## config.mk

```make
export PLATFORM = asap7
export DESIGN_NAME = uart_rx_ctrl_flat
export DESIGN_NICKNAME = d
export VERILOG_FILES = /design/src/rtl/uart_rx_ctrl_pkg.sv /design/src/rtl/uart_rx_ctrl_if.sv /design/src/rtl/sync_2ff.sv /design/src/rtl/uart_rx_ctrl.sv /design/src/flat_wrapper.sv
export SDC_FILE = /design/constraint.sdc
export NUM_CORES = 1
export LEC_CHECK = 0
export ABC_AREA = 1
export BUFFER_PORTS_ARGS = -buffer_cell BUFx2_ASAP7_75t_R
export CAP_MARGIN = 20
export CORE_MARGIN = 2
export CORE_UTILIZATION = 55
export CORNER = TC
export CTS_CLUSTER_SIZE = 16
export DETAILED_ROUTE_END_ITERATION = 10
export GPL_ROUTABILITY_DRIVEN = 1
export HOLD_SLACK_MARGIN = 12.0
export PLACE_DENSITY = 0.76
export SETUP_SLACK_MARGIN = 5.0
export SYNTH_ARGS = -nofsm -noshare
export SYNTH_HDL_FRONTEND = slang
export SYNTH_SLANG_ARGS = --single-unit
```

## constraint.sdc

```tcl
# times in ps, capacitances in fF
create_clock -name clk -period 270 [get_ports clk]
set_clock_uncertainty 5 [all_clocks]
set_input_delay 13.5 -clock clk [delete_from_list [all_inputs] [get_ports clk]]
set_output_delay 13.5 -clock clk [all_outputs]
set_load 0.5 [all_outputs]
```

## src/rtl/uart_rx_ctrl_pkg.sv

```systemverilog
// uart_pkg: shared types and constants for the UART receive path.
//   uart_rx_state_t           - receive FSM state encoding
//   UART_DATA_BITS            - data bits per frame (8)
//   UART_DEFAULT_CLKS_PER_BIT - 25 MHz / 115200 baud
// Optional feature macro: UART_RX_PARITY_EN adds the PARITY state (8E1 frame).
package uart_pkg;

  localparam int UART_DATA_BITS            = 8;
  localparam int UART_DEFAULT_CLKS_PER_BIT = 217;

  typedef enum logic [2:0] {
    ST_IDLE,
    ST_START,
    ST_DATA,
`ifdef UART_RX_PARITY_EN
    ST_PARITY,
`endif
    ST_STOP,
    ST_WAIT_IDLE
  } uart_rx_state_t;

endpackage

```

## src/rtl/uart_rx_ctrl_if.sv

```systemverilog
// uart_rx_ctrl_if: received-byte bus from the UART receiver to its consumer.
//   rx_data       - last good byte (held until the next good byte)
//   rx_valid      - one-cycle strobe, rx_data updated this cycle
//   rx_frame_err  - one-cycle strobe, stop bit sampled low
//   rx_parity_err - one-cycle strobe, parity mismatch (UART_RX_PARITY_EN only)
//   rx_busy       - receiver not idle
//   rx_state      - debug view of the receive FSM state
// Handshake: valid-only, no ready. The consumer must capture rx_data in the
// cycle rx_valid is high; there is no backpressure and no retry.
// Modports: master = receiver (drives), slave = consumer (observes).
interface uart_rx_ctrl_if;
  import uart_pkg::*;

  logic [UART_DATA_BITS-1:0] rx_data;
  logic                      rx_valid;
  logic                      rx_frame_err;
`ifdef UART_RX_PARITY_EN
  logic                      rx_parity_err;
`endif
  logic                      rx_busy;
  uart_rx_state_t            rx_state;

  modport master (
    output rx_data, rx_valid, rx_frame_err,
`ifdef UART_RX_PARITY_EN
    output rx_parity_err,
`endif
    output rx_busy, rx_state
  );

  modport slave (
    input rx_data, rx_valid, rx_frame_err,
`ifdef UART_RX_PARITY_EN
    input rx_parity_err,
`endif
    input rx_busy, rx_state
  );

endinterface

```

## src/rtl/sync_2ff.sv

```systemverilog
// sync_2ff: 1-bit two-flop synchroniser for asynchronous pin inputs.
//   clk, rst - destination clock, synchronous active-high reset
//   d_i      - asynchronous input
//   q_o      - synchronised output, 2 cycles of latency
// RST_VAL sets the reset value of both flops (the idle level of the pin).
module sync_2ff #(
  parameter logic RST_VAL = 1'b1
) (
  input  logic clk,
  input  logic rst,
  input  logic d_i,
  output logic q_o
);

  logic meta_q;
  logic sync_q;

  always_ff @(posedge clk) begin
    if (rst) begin
      meta_q <= RST_VAL;
      sync_q <= RST_VAL;
    end else begin
      meta_q <= d_i;
      sync_q <= meta_q;
    end
  end

  assign q_o = sync_q;

endmodule

```

## src/rtl/uart_rx_ctrl.sv

```systemverilog
// uart_rx_ctrl: UART receive sequencer (8N1, or 8E1 with UART_RX_PARITY_EN).
//   clk   - system clock
//   rst   - synchronous active-high reset
//   rxd   - raw UART line, asynchronous, idle high
//   rx_if - uart_rx_ctrl_if.master: byte, strobes, busy and FSM debug state
// The start bit is confirmed at its centre; every later bit (data, parity,
// stop) is sampled exactly CLKS_PER_BIT cycles after the previous sample.
// Build macro: UART_RX_PARITY_EN adds the even-parity bit and rx_parity_err.
module uart_rx_ctrl
  import uart_pkg::*;
#(
  parameter int CLKS_PER_BIT = UART_DEFAULT_CLKS_PER_BIT
) (
  input  logic           clk,
  input  logic           rst,
  input  logic           rxd,
  uart_rx_ctrl_if.master rx_if
);

  localparam int             CW       = $clog2(CLKS_PER_BIT);
  localparam logic [CW-1:0]  HALF_CNT = CW'((CLKS_PER_BIT - 1) / 2);
  localparam logic [CW-1:0]  FULL_CNT = CW'(CLKS_PER_BIT - 1);
  localparam logic [2:0]     LAST_BIT = 3'(UART_DATA_BITS - 1);

  logic rxs;

  sync_2ff #(.RST_VAL(1'b1)) u_sync (
    .clk (clk),
    .rst (rst),
    .d_i (rxd),
    .q_o (rxs)
  );

  uart_rx_state_t            state_q, state_d;
  logic [CW-1:0]             clk_cnt_q, clk_cnt_d;
  logic [2:0]                bit_idx_q, bit_idx_d;
  logic [UART_DATA_BITS-1:0] shift_q, shift_d;
  logic [UART_DATA_BITS-1:0] rx_data_q, rx_data_d;
  logic                      rx_valid_q, rx_valid_d;
  logic                      frame_err_q, frame_err_d;
  logic                      busy_q, busy_d;
`ifdef UART_RX_PARITY_EN
  logic                      par_q, par_d;
  logic                      parity_err_q, parity_err_d;
`endif

  always_comb begin
    state_d     = state_q;
    clk_cnt_d   = clk_cnt_q + CW'(1);
    bit_idx_d   = bit_idx_q;
    shift_d     = shift_q;
    rx_data_d   = rx_data_q;
    rx_valid_d  = 1'b0;
    frame_err_d = 1'b0;
`ifdef UART_RX_PARITY_EN
    par_d        = par_q;
    parity_err_d = 1'b0;
`endif

    case (state_q)
      ST_IDLE: begin
        clk_cnt_d = '0;
        if (!rxs) state_d = ST_START;
      end

      ST_START: begin
        // Mid start bit: a line that has gone high again was a glitch.
        if (clk_cnt_q == HALF_CNT) begin
          clk_cnt_d = '0;
          bit_idx_d = '0;
          state_d   = rxs ? ST_IDLE : ST_DATA;
        end
      end

      ST_DATA: begin
        if (clk_cnt_q == FULL_CNT) begin
          clk_cnt_d          = '0;
          shift_d[bit_idx_q] = rxs;
          if (bit_idx_q == LAST_BIT) begin
`ifdef UART_RX_PARITY_EN
            state_d = ST_PARITY;
`else
            state_d = ST_STOP;
`endif
          end else begin
            bit_idx_d = bit_idx_q + 3'd1;
          end
        end
      end

`ifdef UART_RX_PARITY_EN
      ST_PARITY: begin
        if (clk_cnt_q == FULL_CNT) begin
          clk_cnt_d = '0;
          par_d     = rxs;
          state_d   = ST_STOP;
        end
      end
`endif

      ST_STOP: begin
        // Leaving at mid stop bit leaves half a bit of margin to catch a
        // back-to-back start edge.
        if (clk_cnt_q == FULL_CNT) begin
          clk_cnt_d = '0;
          if (rxs) begin
            rx_data_d  = shift_q;
            rx_valid_d = 1'b1;
`ifdef UART_RX_PARITY_EN
            // Even parity: data plus parity bit must hold an even count of ones.
            parity_err_d = ^{shift_q, par_q};
`endif
            state_d = ST_IDLE;
          end else begin
            frame_err_d = 1'b1;
            state_d     = ST_WAIT_IDLE;
          end
        end
      end

      ST_WAIT_IDLE: begin
        // Absorb a break: wait for the line to return high before hunting.
        clk_cnt_d = '0;
        if (rxs) state_d = ST_IDLE;
      end

      default: begin
        clk_cnt_d = '0;
        state_d   = ST_IDLE;
      end
    endcase

    busy_d = (state_d != ST_IDLE);
  end

  always_ff @(posedge clk) begin
    if (rst) begin
      state_q      <= ST_IDLE;
      clk_cnt_q    <= '0;
      bit_idx_q    <= '0;
      shift_q      <= '0;
      rx_data_q    <= '0;
      rx_valid_q   <= 1'b0;
      frame_err_q  <= 1'b0;
      busy_q       <= 1'b0;
`ifdef UART_RX_PARITY_EN
      par_q        <= 1'b0;
      parity_err_q <= 1'b0;
`endif
    end else begin
      state_q      <= state_d;
      clk_cnt_q    <= clk_cnt_d;
      bit_idx_q    <= bit_idx_d;
      shift_q      <= shift_d;
      rx_data_q    <= rx_data_d;
      rx_valid_q   <= rx_valid_d;
      frame_err_q  <= frame_err_d;
      busy_q       <= busy_d;
`ifdef UART_RX_PARITY_EN
      par_q        <= par_d;
      parity_err_q <= parity_err_d;
`endif
    end
  end

  assign rx_if.rx_data       = rx_data_q;
  assign rx_if.rx_valid      = rx_valid_q;
  assign rx_if.rx_frame_err  = frame_err_q;
`ifdef UART_RX_PARITY_EN
  assign rx_if.rx_parity_err = parity_err_q;
`endif
  assign rx_if.rx_busy       = busy_q;
  assign rx_if.rx_state      = state_q;

endmodule

```

## src/flat_wrapper.sv

```systemverilog
// flat-port wrapper written by rule: the top's interface ports become plain ports
module uart_rx_ctrl_flat import uart_pkg::*;
#(
  parameter int CLKS_PER_BIT = UART_DEFAULT_CLKS_PER_BIT
)
  (clk, rst, rxd, rx_if_rx_data, rx_if_rx_valid, rx_if_rx_frame_err, rx_if_rx_busy, rx_if_rx_state);
  uart_rx_ctrl_if rx_if_i ();
  input  logic clk;
  input  logic rst;
  input  logic rxd;
  output wire logic [$bits(rx_if_i.rx_data)-1:0] rx_if_rx_data;
  output wire logic [$bits(rx_if_i.rx_valid)-1:0] rx_if_rx_valid;
  output wire logic [$bits(rx_if_i.rx_frame_err)-1:0] rx_if_rx_frame_err;
  output wire logic [$bits(rx_if_i.rx_busy)-1:0] rx_if_rx_busy;
  output wire logic [$bits(rx_if_i.rx_state)-1:0] rx_if_rx_state;
  assign rx_if_rx_data = rx_if_i.rx_data;
  assign rx_if_rx_valid = rx_if_i.rx_valid;
  assign rx_if_rx_frame_err = rx_if_i.rx_frame_err;
  assign rx_if_rx_busy = rx_if_i.rx_busy;
  assign rx_if_rx_state = rx_if_i.rx_state;
  uart_rx_ctrl #(.CLKS_PER_BIT(CLKS_PER_BIT)) u_core (.clk(clk), .rst(rst), .rxd(rxd), .rx_if(rx_if_i));
endmodule
```

After elaboration in Yosys (flattened, before gate mapping)
Index checks and enable logic that the tools add are counted.

Add/subtract/negate cells: 2. Order comparisons: 2. Reductions and logical operators: 9. Bitwise logic cells: 2. Equal/unequal tests: 10. Muxes and demuxes: 21.

Operator list (count): two-way mux 3 bit (10); two-way mux 8 bit (2); one-hot mux 8 bit (2 select lines) (1); one-hot mux 3 bit (5 select lines) (1); adder 8 x 1 -> 8 bit (second input constant) (1); bitwise mux 8 bit (1); == test 8 x 7 -> 1 bit (second input constant) (1); == test 8 bit (second input constant) (1); == test 3 x 2 -> 1 bit (second input constant) (2); == test 3 bit (second input constant) (2); one-hot mux 3 bit (2 select lines) (1); less-than comparator 3 x 4 -> 1 bit (second input constant) (1); != test 2 x 1 -> 1 bit (second input constant) (2); AND reduction 4 bit (1); adder 3 x 1 -> 3 bit (second input constant) (1); demux 1 bit (select 3 bit) (1); == test 3 x 1 -> 1 bit (second input constant) (1); >= comparator 3 x 1 -> 1 bit (second input constant) (1); logical NOT 3 bit (1); two-way mux 1 bit (3); AND reduction 3 bit (1); nonzero test 3 bit (1); OR reduction 3 bit (1); two-way mux 2 bit (1); other kinds (6) (7).

Input bits: 3. Register bits after elaboration: 35. Output and inout bits: 14.

Longest topological paths before layout
Gate-level depths: netlist of run 1.

Depth after elaboration: 5. Gate-level depth with buffers: 9. Depth with buffers taken out: 8.

Hierarchy
From an unflattened synthesis of run 1, not the netlist that was laid out.

Cell total of the unflattened synthesis: 212. Area, all modules: 26.652 um^2.

Modules (own cells, without submodules): uart_rx_ctrl (area each 25.632 um^2, sequential area each 9.623 um^2, cells an instance 205, times used 1); sync_2ff (area each 1.021 um^2, sequential area each 0.583 um^2, cells an instance 7, times used 1).

Worst setup path after synthesis of run 1
Ideal clock, no wire load.

Kind: flip-flop to flip-flop. Start: register u_core.clk_cnt_q[4]. End: register u_core.bit_idx_q[1]. Clock period less this slack: 241.0 ps. Cell stages (with the launch flop): 10. Slack: 29.0 ps. Path buffers: 1. Arrival time: 214.5 ps. Path through: DFFHQNx1 > INVx2 > NAND2x2 > NOR2x2 > NAND2x2 > BUFx6f > OAI21x1 > INVx2 > OAI21x1 > AOI21x1.

Word-level cells in the longest chain between the ends: 3. Elaborated cells on any way between the ends: 5. Those cells by class: 4 x eq/ne; 1 x reduce/logical.

RTL lines: start, declared (RTL line uart_rx_ctrl.sv:35) `logic [CW-1:0] clk_cnt_q, clk_cnt_d;`; start signal, assigned (RTL line uart_rx_ctrl.sv:152) `clk_cnt_q <= clk_cnt_d;`; == test 8 bit or == test 8 x 7 -> 1 bit (tied branches) (RTL line uart_rx_ctrl.sv:76, uart_rx_ctrl.sv:68); != test 2 x 1 -> 1 bit (no source line); AND reduction 4 bit (no source line) (*); end signal, assigned (RTL line uart_rx_ctrl.sv:153) `bit_idx_q <= bit_idx_d;`; end, declared (RTL line uart_rx_ctrl.sv:36) `logic [2:0] bit_idx_q, bit_idx_d;`.

Every way passes the cells marked *; elsewhere a longest branch is shown, timed or not. A chain may end at the register's enable or synchronous reset.

Worst setup path in the final report of run 1
Start: register u_core.state_q[1], in the netlist u_core.rx_if.rx_state[1]. End: register u_core.bit_idx_q[1].

Word-level cells in the longest chain between the ends: 3. Elaborated cells on any way between the ends: 8. Those cells by class: 5 x eq/ne; 1 x mux; 2 x reduce/logical.

RTL lines: start, declared (RTL line uart_rx_ctrl.sv:34) `uart_rx_state_t state_q, state_d;`; start signal, assigned (RTL line uart_rx_ctrl.sv:151) `state_q <= state_d;`; == test 3 x 2 -> 1 bit or == test 3 x 1 -> 1 bit (tied branches) (RTL line uart_rx_ctrl.sv:60) `case (state_q)`; != test 2 bit (no source line), or another cell as far along; AND reduction 4 bit (no source line).

Several ways; a longest one is shown, not always the timed one.

==> summary.md, run 1 <==
| Metric | Value |
|---|---|
| Chip height | 11.3 um |
| Drt initial violations | 44 |
| CTS Buf Count | 5 |
| Hold_sp | rst |
| Die ar. | 128 um^2 |
| CP Data Arrival Time | 300 ps |
| Commonest non-fill, non-tap cell in the layout | INVx1 |
| Grt ovf | 0 |
| Seq cells post-synth | 35 |
| Cell Rows | 26 |
| WL/cell | 1.34 um |
| # diodes | 0 |
| Final instance area | 33.1 um^2 |
| Slew margin rel. | 0.723 |
| Worst EP required | 315 ps |
| Post-DP HPWL | 335 um |
| Port bufs | 16 |
| Distinct cells, synth | 28 |
| Mapped cell area | 29.3 um^2 |
| Clk sink count | 35 |
| Crit Path Class | register to register |
| Share of the yosys chip area belonging to registers | 0.348 |
| Crit path time final | 255 ps |
| Syn nets | 237 |
| Worst Setup End Kind | register |
| Maximum clock insertion buffer count | 2 |
| Mapped Avg Cell Area | 0.125 um^2 |
| Share of cells above drive strength 1 | 0.288 |
| WHS Path Cells | 5 |
| Htree depth | 2 |
| Chip width | 11.3 um |
| Pwr/cell area | 8440 mW/mm^2 |
| R2R depth | 8 |
| Initial cell density of the core | 0.577 |
| Overall routing resource usage | 0.0445 |
| ANT nets after route | 0 |
| Fin cells | 316 |
| Multi-input gate area | 15.9 um^2 |
| Endpoints failing setup | 0 |
| Ys async rst share | 0 |
| Highest-count cells in the layout ignoring fill and taps | 37 x INVx1, 33 x DFFHQNx1, 28 x BUFx2 |
| Status | finished, final reports clean |
| Dominant cells by area after synthesis | DFFHQNx1 35%, NAND2x1 8.1%, AOI21x1 8.0%, OAI21x1 7.2%, NOR2x1 6.3% |
| Number of global-route vias before repair | 1723 |
| VDD IR max | 2.50 mV |
| Top FF cell, synth | DFFHQNx1 |
| FF/Latch Area | 10.2 um^2 |
| GP Congestion | 0.526 |
| Clock Root Buffer | BUFx2 |
| R2R Path End | u_core.bit_idx_q[1]$_SDFFE_PP0P_ |
| Largest fanout on the critical path | 7 |
| Largest net degree at the start of global routing | 17 |
| Peak Freq | 3.92 GHz |
| Worst Hold End | u_core.bit_idx_q[0]$_SDFFE_PP0P_ |
| DR vias | 1768 |
| Minimum hold slack | 23.4 ps |
| Worst Setup SP | u_core.rx_if.rx_state[1]$_SDFF_PP0_ |
| Global-route wire length before repair | 742 um |
| CTS clk-pin slew, worst paths | 33 ps |
| Filler instances | 283 |
| Slew @ Worst Pin | 88.6 ps |
| P_leak | 30.1 nW |
| Final hold vios | 0 |
| Yosys top cell area share | 0.348 |
| Area growth syn-to-layout | 12.8% |
| Yosys warns | 1 |
| CTS tree | built |
| Residual DRC | 0 |
| Max Cap Violations | 0 |
| Total power | 0.000279 W |
| R2R Path Start | u_core.rx_if.rx_state[1]$_SDFF_PP0_ |
| Vias/cell | 5.59 |
| Slew Limit Fails | 0 |
| HP Class | input port to register |
| IO Count | 17 |
| Cell taking the most area after synthesis | DFFHQNx1 |
| Fin nets | 266 |
| Synth Instances | 234 |
| Crit path launch type | register |
| Core ar. | 50.8 um^2 |
| Period Utilization, post-route | 0.945 |
| Worst skew pair latency | 52 ps |
| Total placed cells including tap cells | 300 |
| Sum Neg Setup Slack | 0 ps |
| DP Area | 31.6 um^2 |
| Post-Route WL | 423 um |
| RSZ-0062 raised after global routing | true |
| DRT Pass-1 Iters | 3 |
| Register-to-register setup slack | 15 ps |
state kept, by name, summed over array words and instances (netlist names):
register	flops
u_core.rx_if.rx_state	3
u_core.clk_cnt_q	8
u_core.rx_if.rx_busy	1
u_core.rx_if.rx_frame_err	1
u_core.bit_idx_q	3
u_core.u_sync.meta_q	1
u_core.u_sync.q_o	1
u_core.shift_q	8
u_core.rx_if.rx_data	8
u_core.rx_if.rx_valid	1
synth_stat cells (2+ instances only):
cell type / n
INVx1: 37
NAND2x1: 27
INVx2: 8
NAND2x2: 6
DFFHQNx1: 35
AOI21x1: 20
AND2x2: 7
NOR2x2: 4
NAND3x1: 10
NOR3x1: 3
AND3x4: 3
AND3x1: 5
XOR2x2: 3
BUFx2: 3
AO21x1: 3
OR3x1: 9
BUFx3: 2
OR4x1: 2
NOR2x1: 21
OAI21x1: 18
metrics by stage:
stage | util | worst slack [ps]
after CTS | 0.647 | 12.0
final | 0.651 | 14.9
after detailed placement | 0.622 | 17.7
after global routing | 0.651 | 4.36
after floorplan | - | 29.0
after global placement | 0.622 | 18.7
metal layers:
layer,vias to the layer above,global-route usage,wire [um]
M4,12,0.0170,21
M3,47,0.0906,215
M6,0,0,0
M1,782,-,-
M2,927,0.0942,174
M5,0,0.0135,11
M7,-,0,0
power by group:
part	switching, W	internal, W	total, W
clock	0.0000523	0.0000426	0.0000949
sequential	0.00000220	0.000155	0.000157
combinational	0.0000176	0.00000927	0.0000269
logic make-up (layout without fill, tap and decap cells):
kind of cell,count (synthesis),in the layout,share of synthesized area
flip-flops,35,35,0.348
AO/OA/AOI/OAI,43,43,0.168
XOR/XNOR,3,3,0.0164
AND/OR/NAND/NOR,98,98,0.358
buffers and inverters,55,85,0.110
layout make-up:
type	count	share of cell area
clock buffer	7	0.0207
inverter	48	0.0728
timing repair buffer	29	0.0684
clock inverter	1	0.00221
sequential	35	0.310
multi-input combinational	144	0.480
tap	52	0.0459
worst max-delay path by stage:
stage,endpoint,slack [ps],cells after the start
after floorplan,u_core.bit_idx_q[1]$_SDFFE_PP0P_,29,9
final,u_core.bit_idx_q[1]$_SDFFE_PP0P_,15,8
after global routing,u_core.rx_if.rx_data[5]$_SDFFE_PP0P_,4,8
after global placement,u_core.rx_if.rx_data[3]$_SDFFE_PP0P_,19,8
after detailed placement,u_core.rx_if.rx_data[5]$_SDFFE_PP0P_,18,8
after CTS,u_core.rx_if.rx_data[5]$_SDFFE_PP0P_,12,8
worst max-delay path: stages (launching register included):
cell	delay, ps
DFFHQNx2	82
INVx5	15
AND3x4	41
INVx8	12
OAI21x1	31
INVx2	17
OAI21x1	16
AOI21x1	13
BUFx2	20
timing repair:
action / in CTS / in global routing
setup buffers: 0 / 1
setup endpoints to repair: 0 / 6
resized for setup: 0 / 2
hold buffers: 7 / 0
hold endpoints to repair: 9 / 0
(Power assumes the default switching activity.)
==> run 2, diff against run 1 <==
- CORE_UTILIZATION: 55 -> 54
- PLACE_DENSITY: 0.76 -> 0.77
- clock period: 270 -> 227 ps (I/O delays scaled with it)
==> summary.md, run 2 (synthesis results as in run 1) <==
| Metric | Value |
|---|---|
| Status | finished, violations left |
| Failing checks | setup timing |
| Fin nets | 296 (+11%) |
| Pre-CTS setup slack | -11.5 ps (-29.1 ps) |
| Crit-path max cell delay | 70 ps (-11 ps) |
| Hold_sp | rst |
| Worst Hold End | u_core.shift_q[6]$_SDFFE_PP0P_ |
| Commonest non-fill, non-tap cell in the layout | INVx1 |
| Slew margin rel. | 0.777 (+0.0543) |
| Die ar. | 129 um^2 (+1.2%) |
| Finished Core Util | 0.718 (+0.0673) |
| Endpoints failing setup | 23 (+23) |
| Residual DRC | 0 (unchanged) |
| Initial cell density of the core | 0.572 (-0.00427) |
| Post-Route WL | 450 um (+6.4%) |
| R2R Path End | u_core.rx_if.rx_data[5]$_SDFFE_PP0P_ |
| Slowest cell on the critical path | DFFHQNx1 |
| Crit path launch type | register |
| Post-DP HPWL | 373 um (+11%) |
| ANT nets after route | 0 (unchanged) |
| VDD IR max | 2.14 mV (-14%) |
| Peak Freq | 4.21 GHz (+7.3%) |
| CTS Buf Count | 5 (unchanged) |
| Clk sink count | 35 (unchanged) |
| R2R depth | 8 (unchanged) |
| Register-to-register setup slack | -11 ps (-26 ps) |
| Worst EP required | 260 ps (-55 ps) |
| Core ar. | 51.2 um^2 (+0.75%) |
| R2R Path Start | u_core.clk_cnt_q[5]$_SDFF_PP0_ |
| M4 WL | 26 um (+24%) |
| Slew Limit Fails | 0 (unchanged) |
| CP cell instances | BUFx3 -> NAND2x2 -> NOR2x2 -> NAND2x2 -> OR3x1 -> BUFx6f -> NAND2x1 -> AOI21x1 |
| Highest-count cells in the layout ignoring fill and taps | 36 x INVx1, 33 x DFFHQNx1, 32 x BUFx3 |
| Crit path time final | 238 ps (-17.5 ps) |
| Htree depth | 2 (unchanged) |
| Global-route wire length before repair | 792 um (+6.7%) |
| Clock Root Buffer | BUFx2 |
| CTS tree | built |
| Worst path bufs/invs | 2 (-2) |
| Minimum hold slack | 22.8 ps (-0.610 ps) |
| DR vias | 1877 (+6.2%) |
| Slew @ Worst Pin | 71.2 ps (-17.4 ps) |
| Crit Path Class | register to register |
| Chip width | 11.4 um (+0.59%) |
| CP Data Arrival Time | 271 ps (-29 ps) |
| Chip height | 11.4 um (+0.59%) |
| Period Utilization, post-route | 1.05 (+0.102) |
| Grt ovf | 0 (unchanged) |
| Pwr/cell area | 9160 mW/mm^2 (+8.5%) |
| Final setup margin | -10.7 ps (-25.5 ps) |
| Max Cap Violations | 0 (unchanged) |
| CTS clk-pin slew, worst paths | 32 ps (about the same) |
| Share of cells above drive strength 1 | 0.392 (+0.105) |
| Maximum clock insertion buffer count | 2 (unchanged) |
| Number of global-route vias before repair | 1919 (+11%) |
| Filler instances | 254 (-10%) |
| RSZ-0062 raised after global routing | true |
| M3 wire length | 239 um (+11%) |
| CP delay by family, top | simple AND/OR/NAND/NOR gates |
| Largest fanout on the critical path | 8 (+1) |
| Worst Setup End Kind | register |
| DRT Pass-1 Iters | 2 (-1) |
| Worst skew pair latency | 53 ps (about the same) |
| Area growth syn-to-layout | 25.4% |
| HP Class | input port to register |
| IO Count | 17 (unchanged) |
| Final hold vios | 0 (unchanged) |
| Port bufs | 16 (unchanged) |
| GP Congestion | 0.528 (+0.53%) |
| P_leak | 37.8 nW (+26%) |
| Total power | 0.000337 W (+21%) |
| Wl on M2 | 170 um (-2.3%) |
| Largest net degree at the start of global routing | 11 (-6) |
| Most used cell, CP | NAND2x2 |
| WHS Path Cells | 5 (unchanged) |
| Drt initial violations | 39 (-11%) |
| Vias/cell | 5.44 (-2.8%) |
| WL/cell | 1.30 um (-2.6%) |
| # diodes | 0 (unchanged) |
| Cell Rows | 26 (unchanged) |
| Overall routing resource usage | 0.0469 (+0.00247) |
[run 2: changes by cell type in the layout (fill, tap and decap cells not counted), moves of 2 or more]
cell,change
NAND2x2,+6
NAND3x1,-2
BUFx2,-2
NAND2x1,-6
BUFx6f,+5
BUFx3,+27
NAND3x2,+2
[run 2: worst max-delay path by stage]
stage,startpoint,to,slack [ps],cells after the start
3_5_place_dp,u_core.clk_cnt_q[5]$_SDFF_PP0_,u_core.shift_q[5]$_SDFFE_PP0P_,-11,8
3_3_place_gp,u_core.clk_cnt_q[5]$_SDFF_PP0_,u_core.shift_q[2]$_SDFFE_PP0P_,-8,8
5_1_grt,u_core.clk_cnt_q[2]$_SDFF_PP0_,u_core.shift_q[6]$_SDFFE_PP0P_,-19,8
2_1_floorplan,u_core.clk_cnt_q[4]$_SDFF_PP0_,u_core.bit_idx_q[1]$_SDFFE_PP0P_,-13,9
4_1_cts,u_core.clk_cnt_q[2]$_SDFF_PP0_,u_core.rx_if.rx_data[1]$_SDFFE_PP0P_,-9,8
6_report,u_core.clk_cnt_q[5]$_SDFF_PP0_,u_core.rx_if.rx_data[5]$_SDFFE_PP0P_,-11,8
[run 2: where the power goes]
| part | switching [W] | total, W | internal [W] |
|---|---|---|---|
| logic | 0.0000238 | 0.0000408 | 0.0000169 |
| registers | 0.00000226 | 0.000187 | 0.000185 |
| clock network | 0.0000601 | 0.000109 | 0.0000489 |
[run 2: repair_timing]
item | 4_1_cts | 5_1_grt
setup endpoints to repair | 27 | 29
pin swaps | 20 | 20
cloned | 0 | 0
gates resized for setup | 4 | 8
hold buffers | 5 | 0
setup buffers | 5 | 2
endpoints found under the hold margin | 30 | 0
[run 2: area by class of cell]
cell class	instances	area (um^2)	area share
multi-input cells	144	16.7	0.454
clock buffers	7	0.685	0.0187
well taps	52	1.52	0.0413
repair buffers	59	5.21	0.142
inverters	48	2.42	0.0659
flip-flops and latches	35	10.2	0.279
[run 2: per-stage QoR]
| step | area, um^2 | TNS (ps) | cells |
|---|---|---|---|
| after global placement | 34.2 | -102 | 326 |
| after floorplan | 29.4 | -76.4 | 234 |
| after global routing | 36.7 | -386 | 345 |
| after CTS | 35.9 | -158 | 343 |
| final | 36.7 | -135 | 345 |
| after detailed placement | 34.2 | -134 | 326 |
[run 2: worst register-to-register path, delay by kind of cell (launching register included)]
kind,cells,stage delay (ps)
AO/OA/AOI/OAI,1,12
buffers and inverters,2,53
flip-flops,1,70
AND/OR/NAND/NOR,5,84
[run 2: metal layers]
metal  GRT usage  part of all wire  vias to the layer above
M1             -                 -                      839
M2        0.0933              0.38                      968
M3         0.103              0.53                       55
M4        0.0149             0.058                       15
M5        0.0143             0.033                        0
M6             0                 0                        0
M7             0                 0                        -
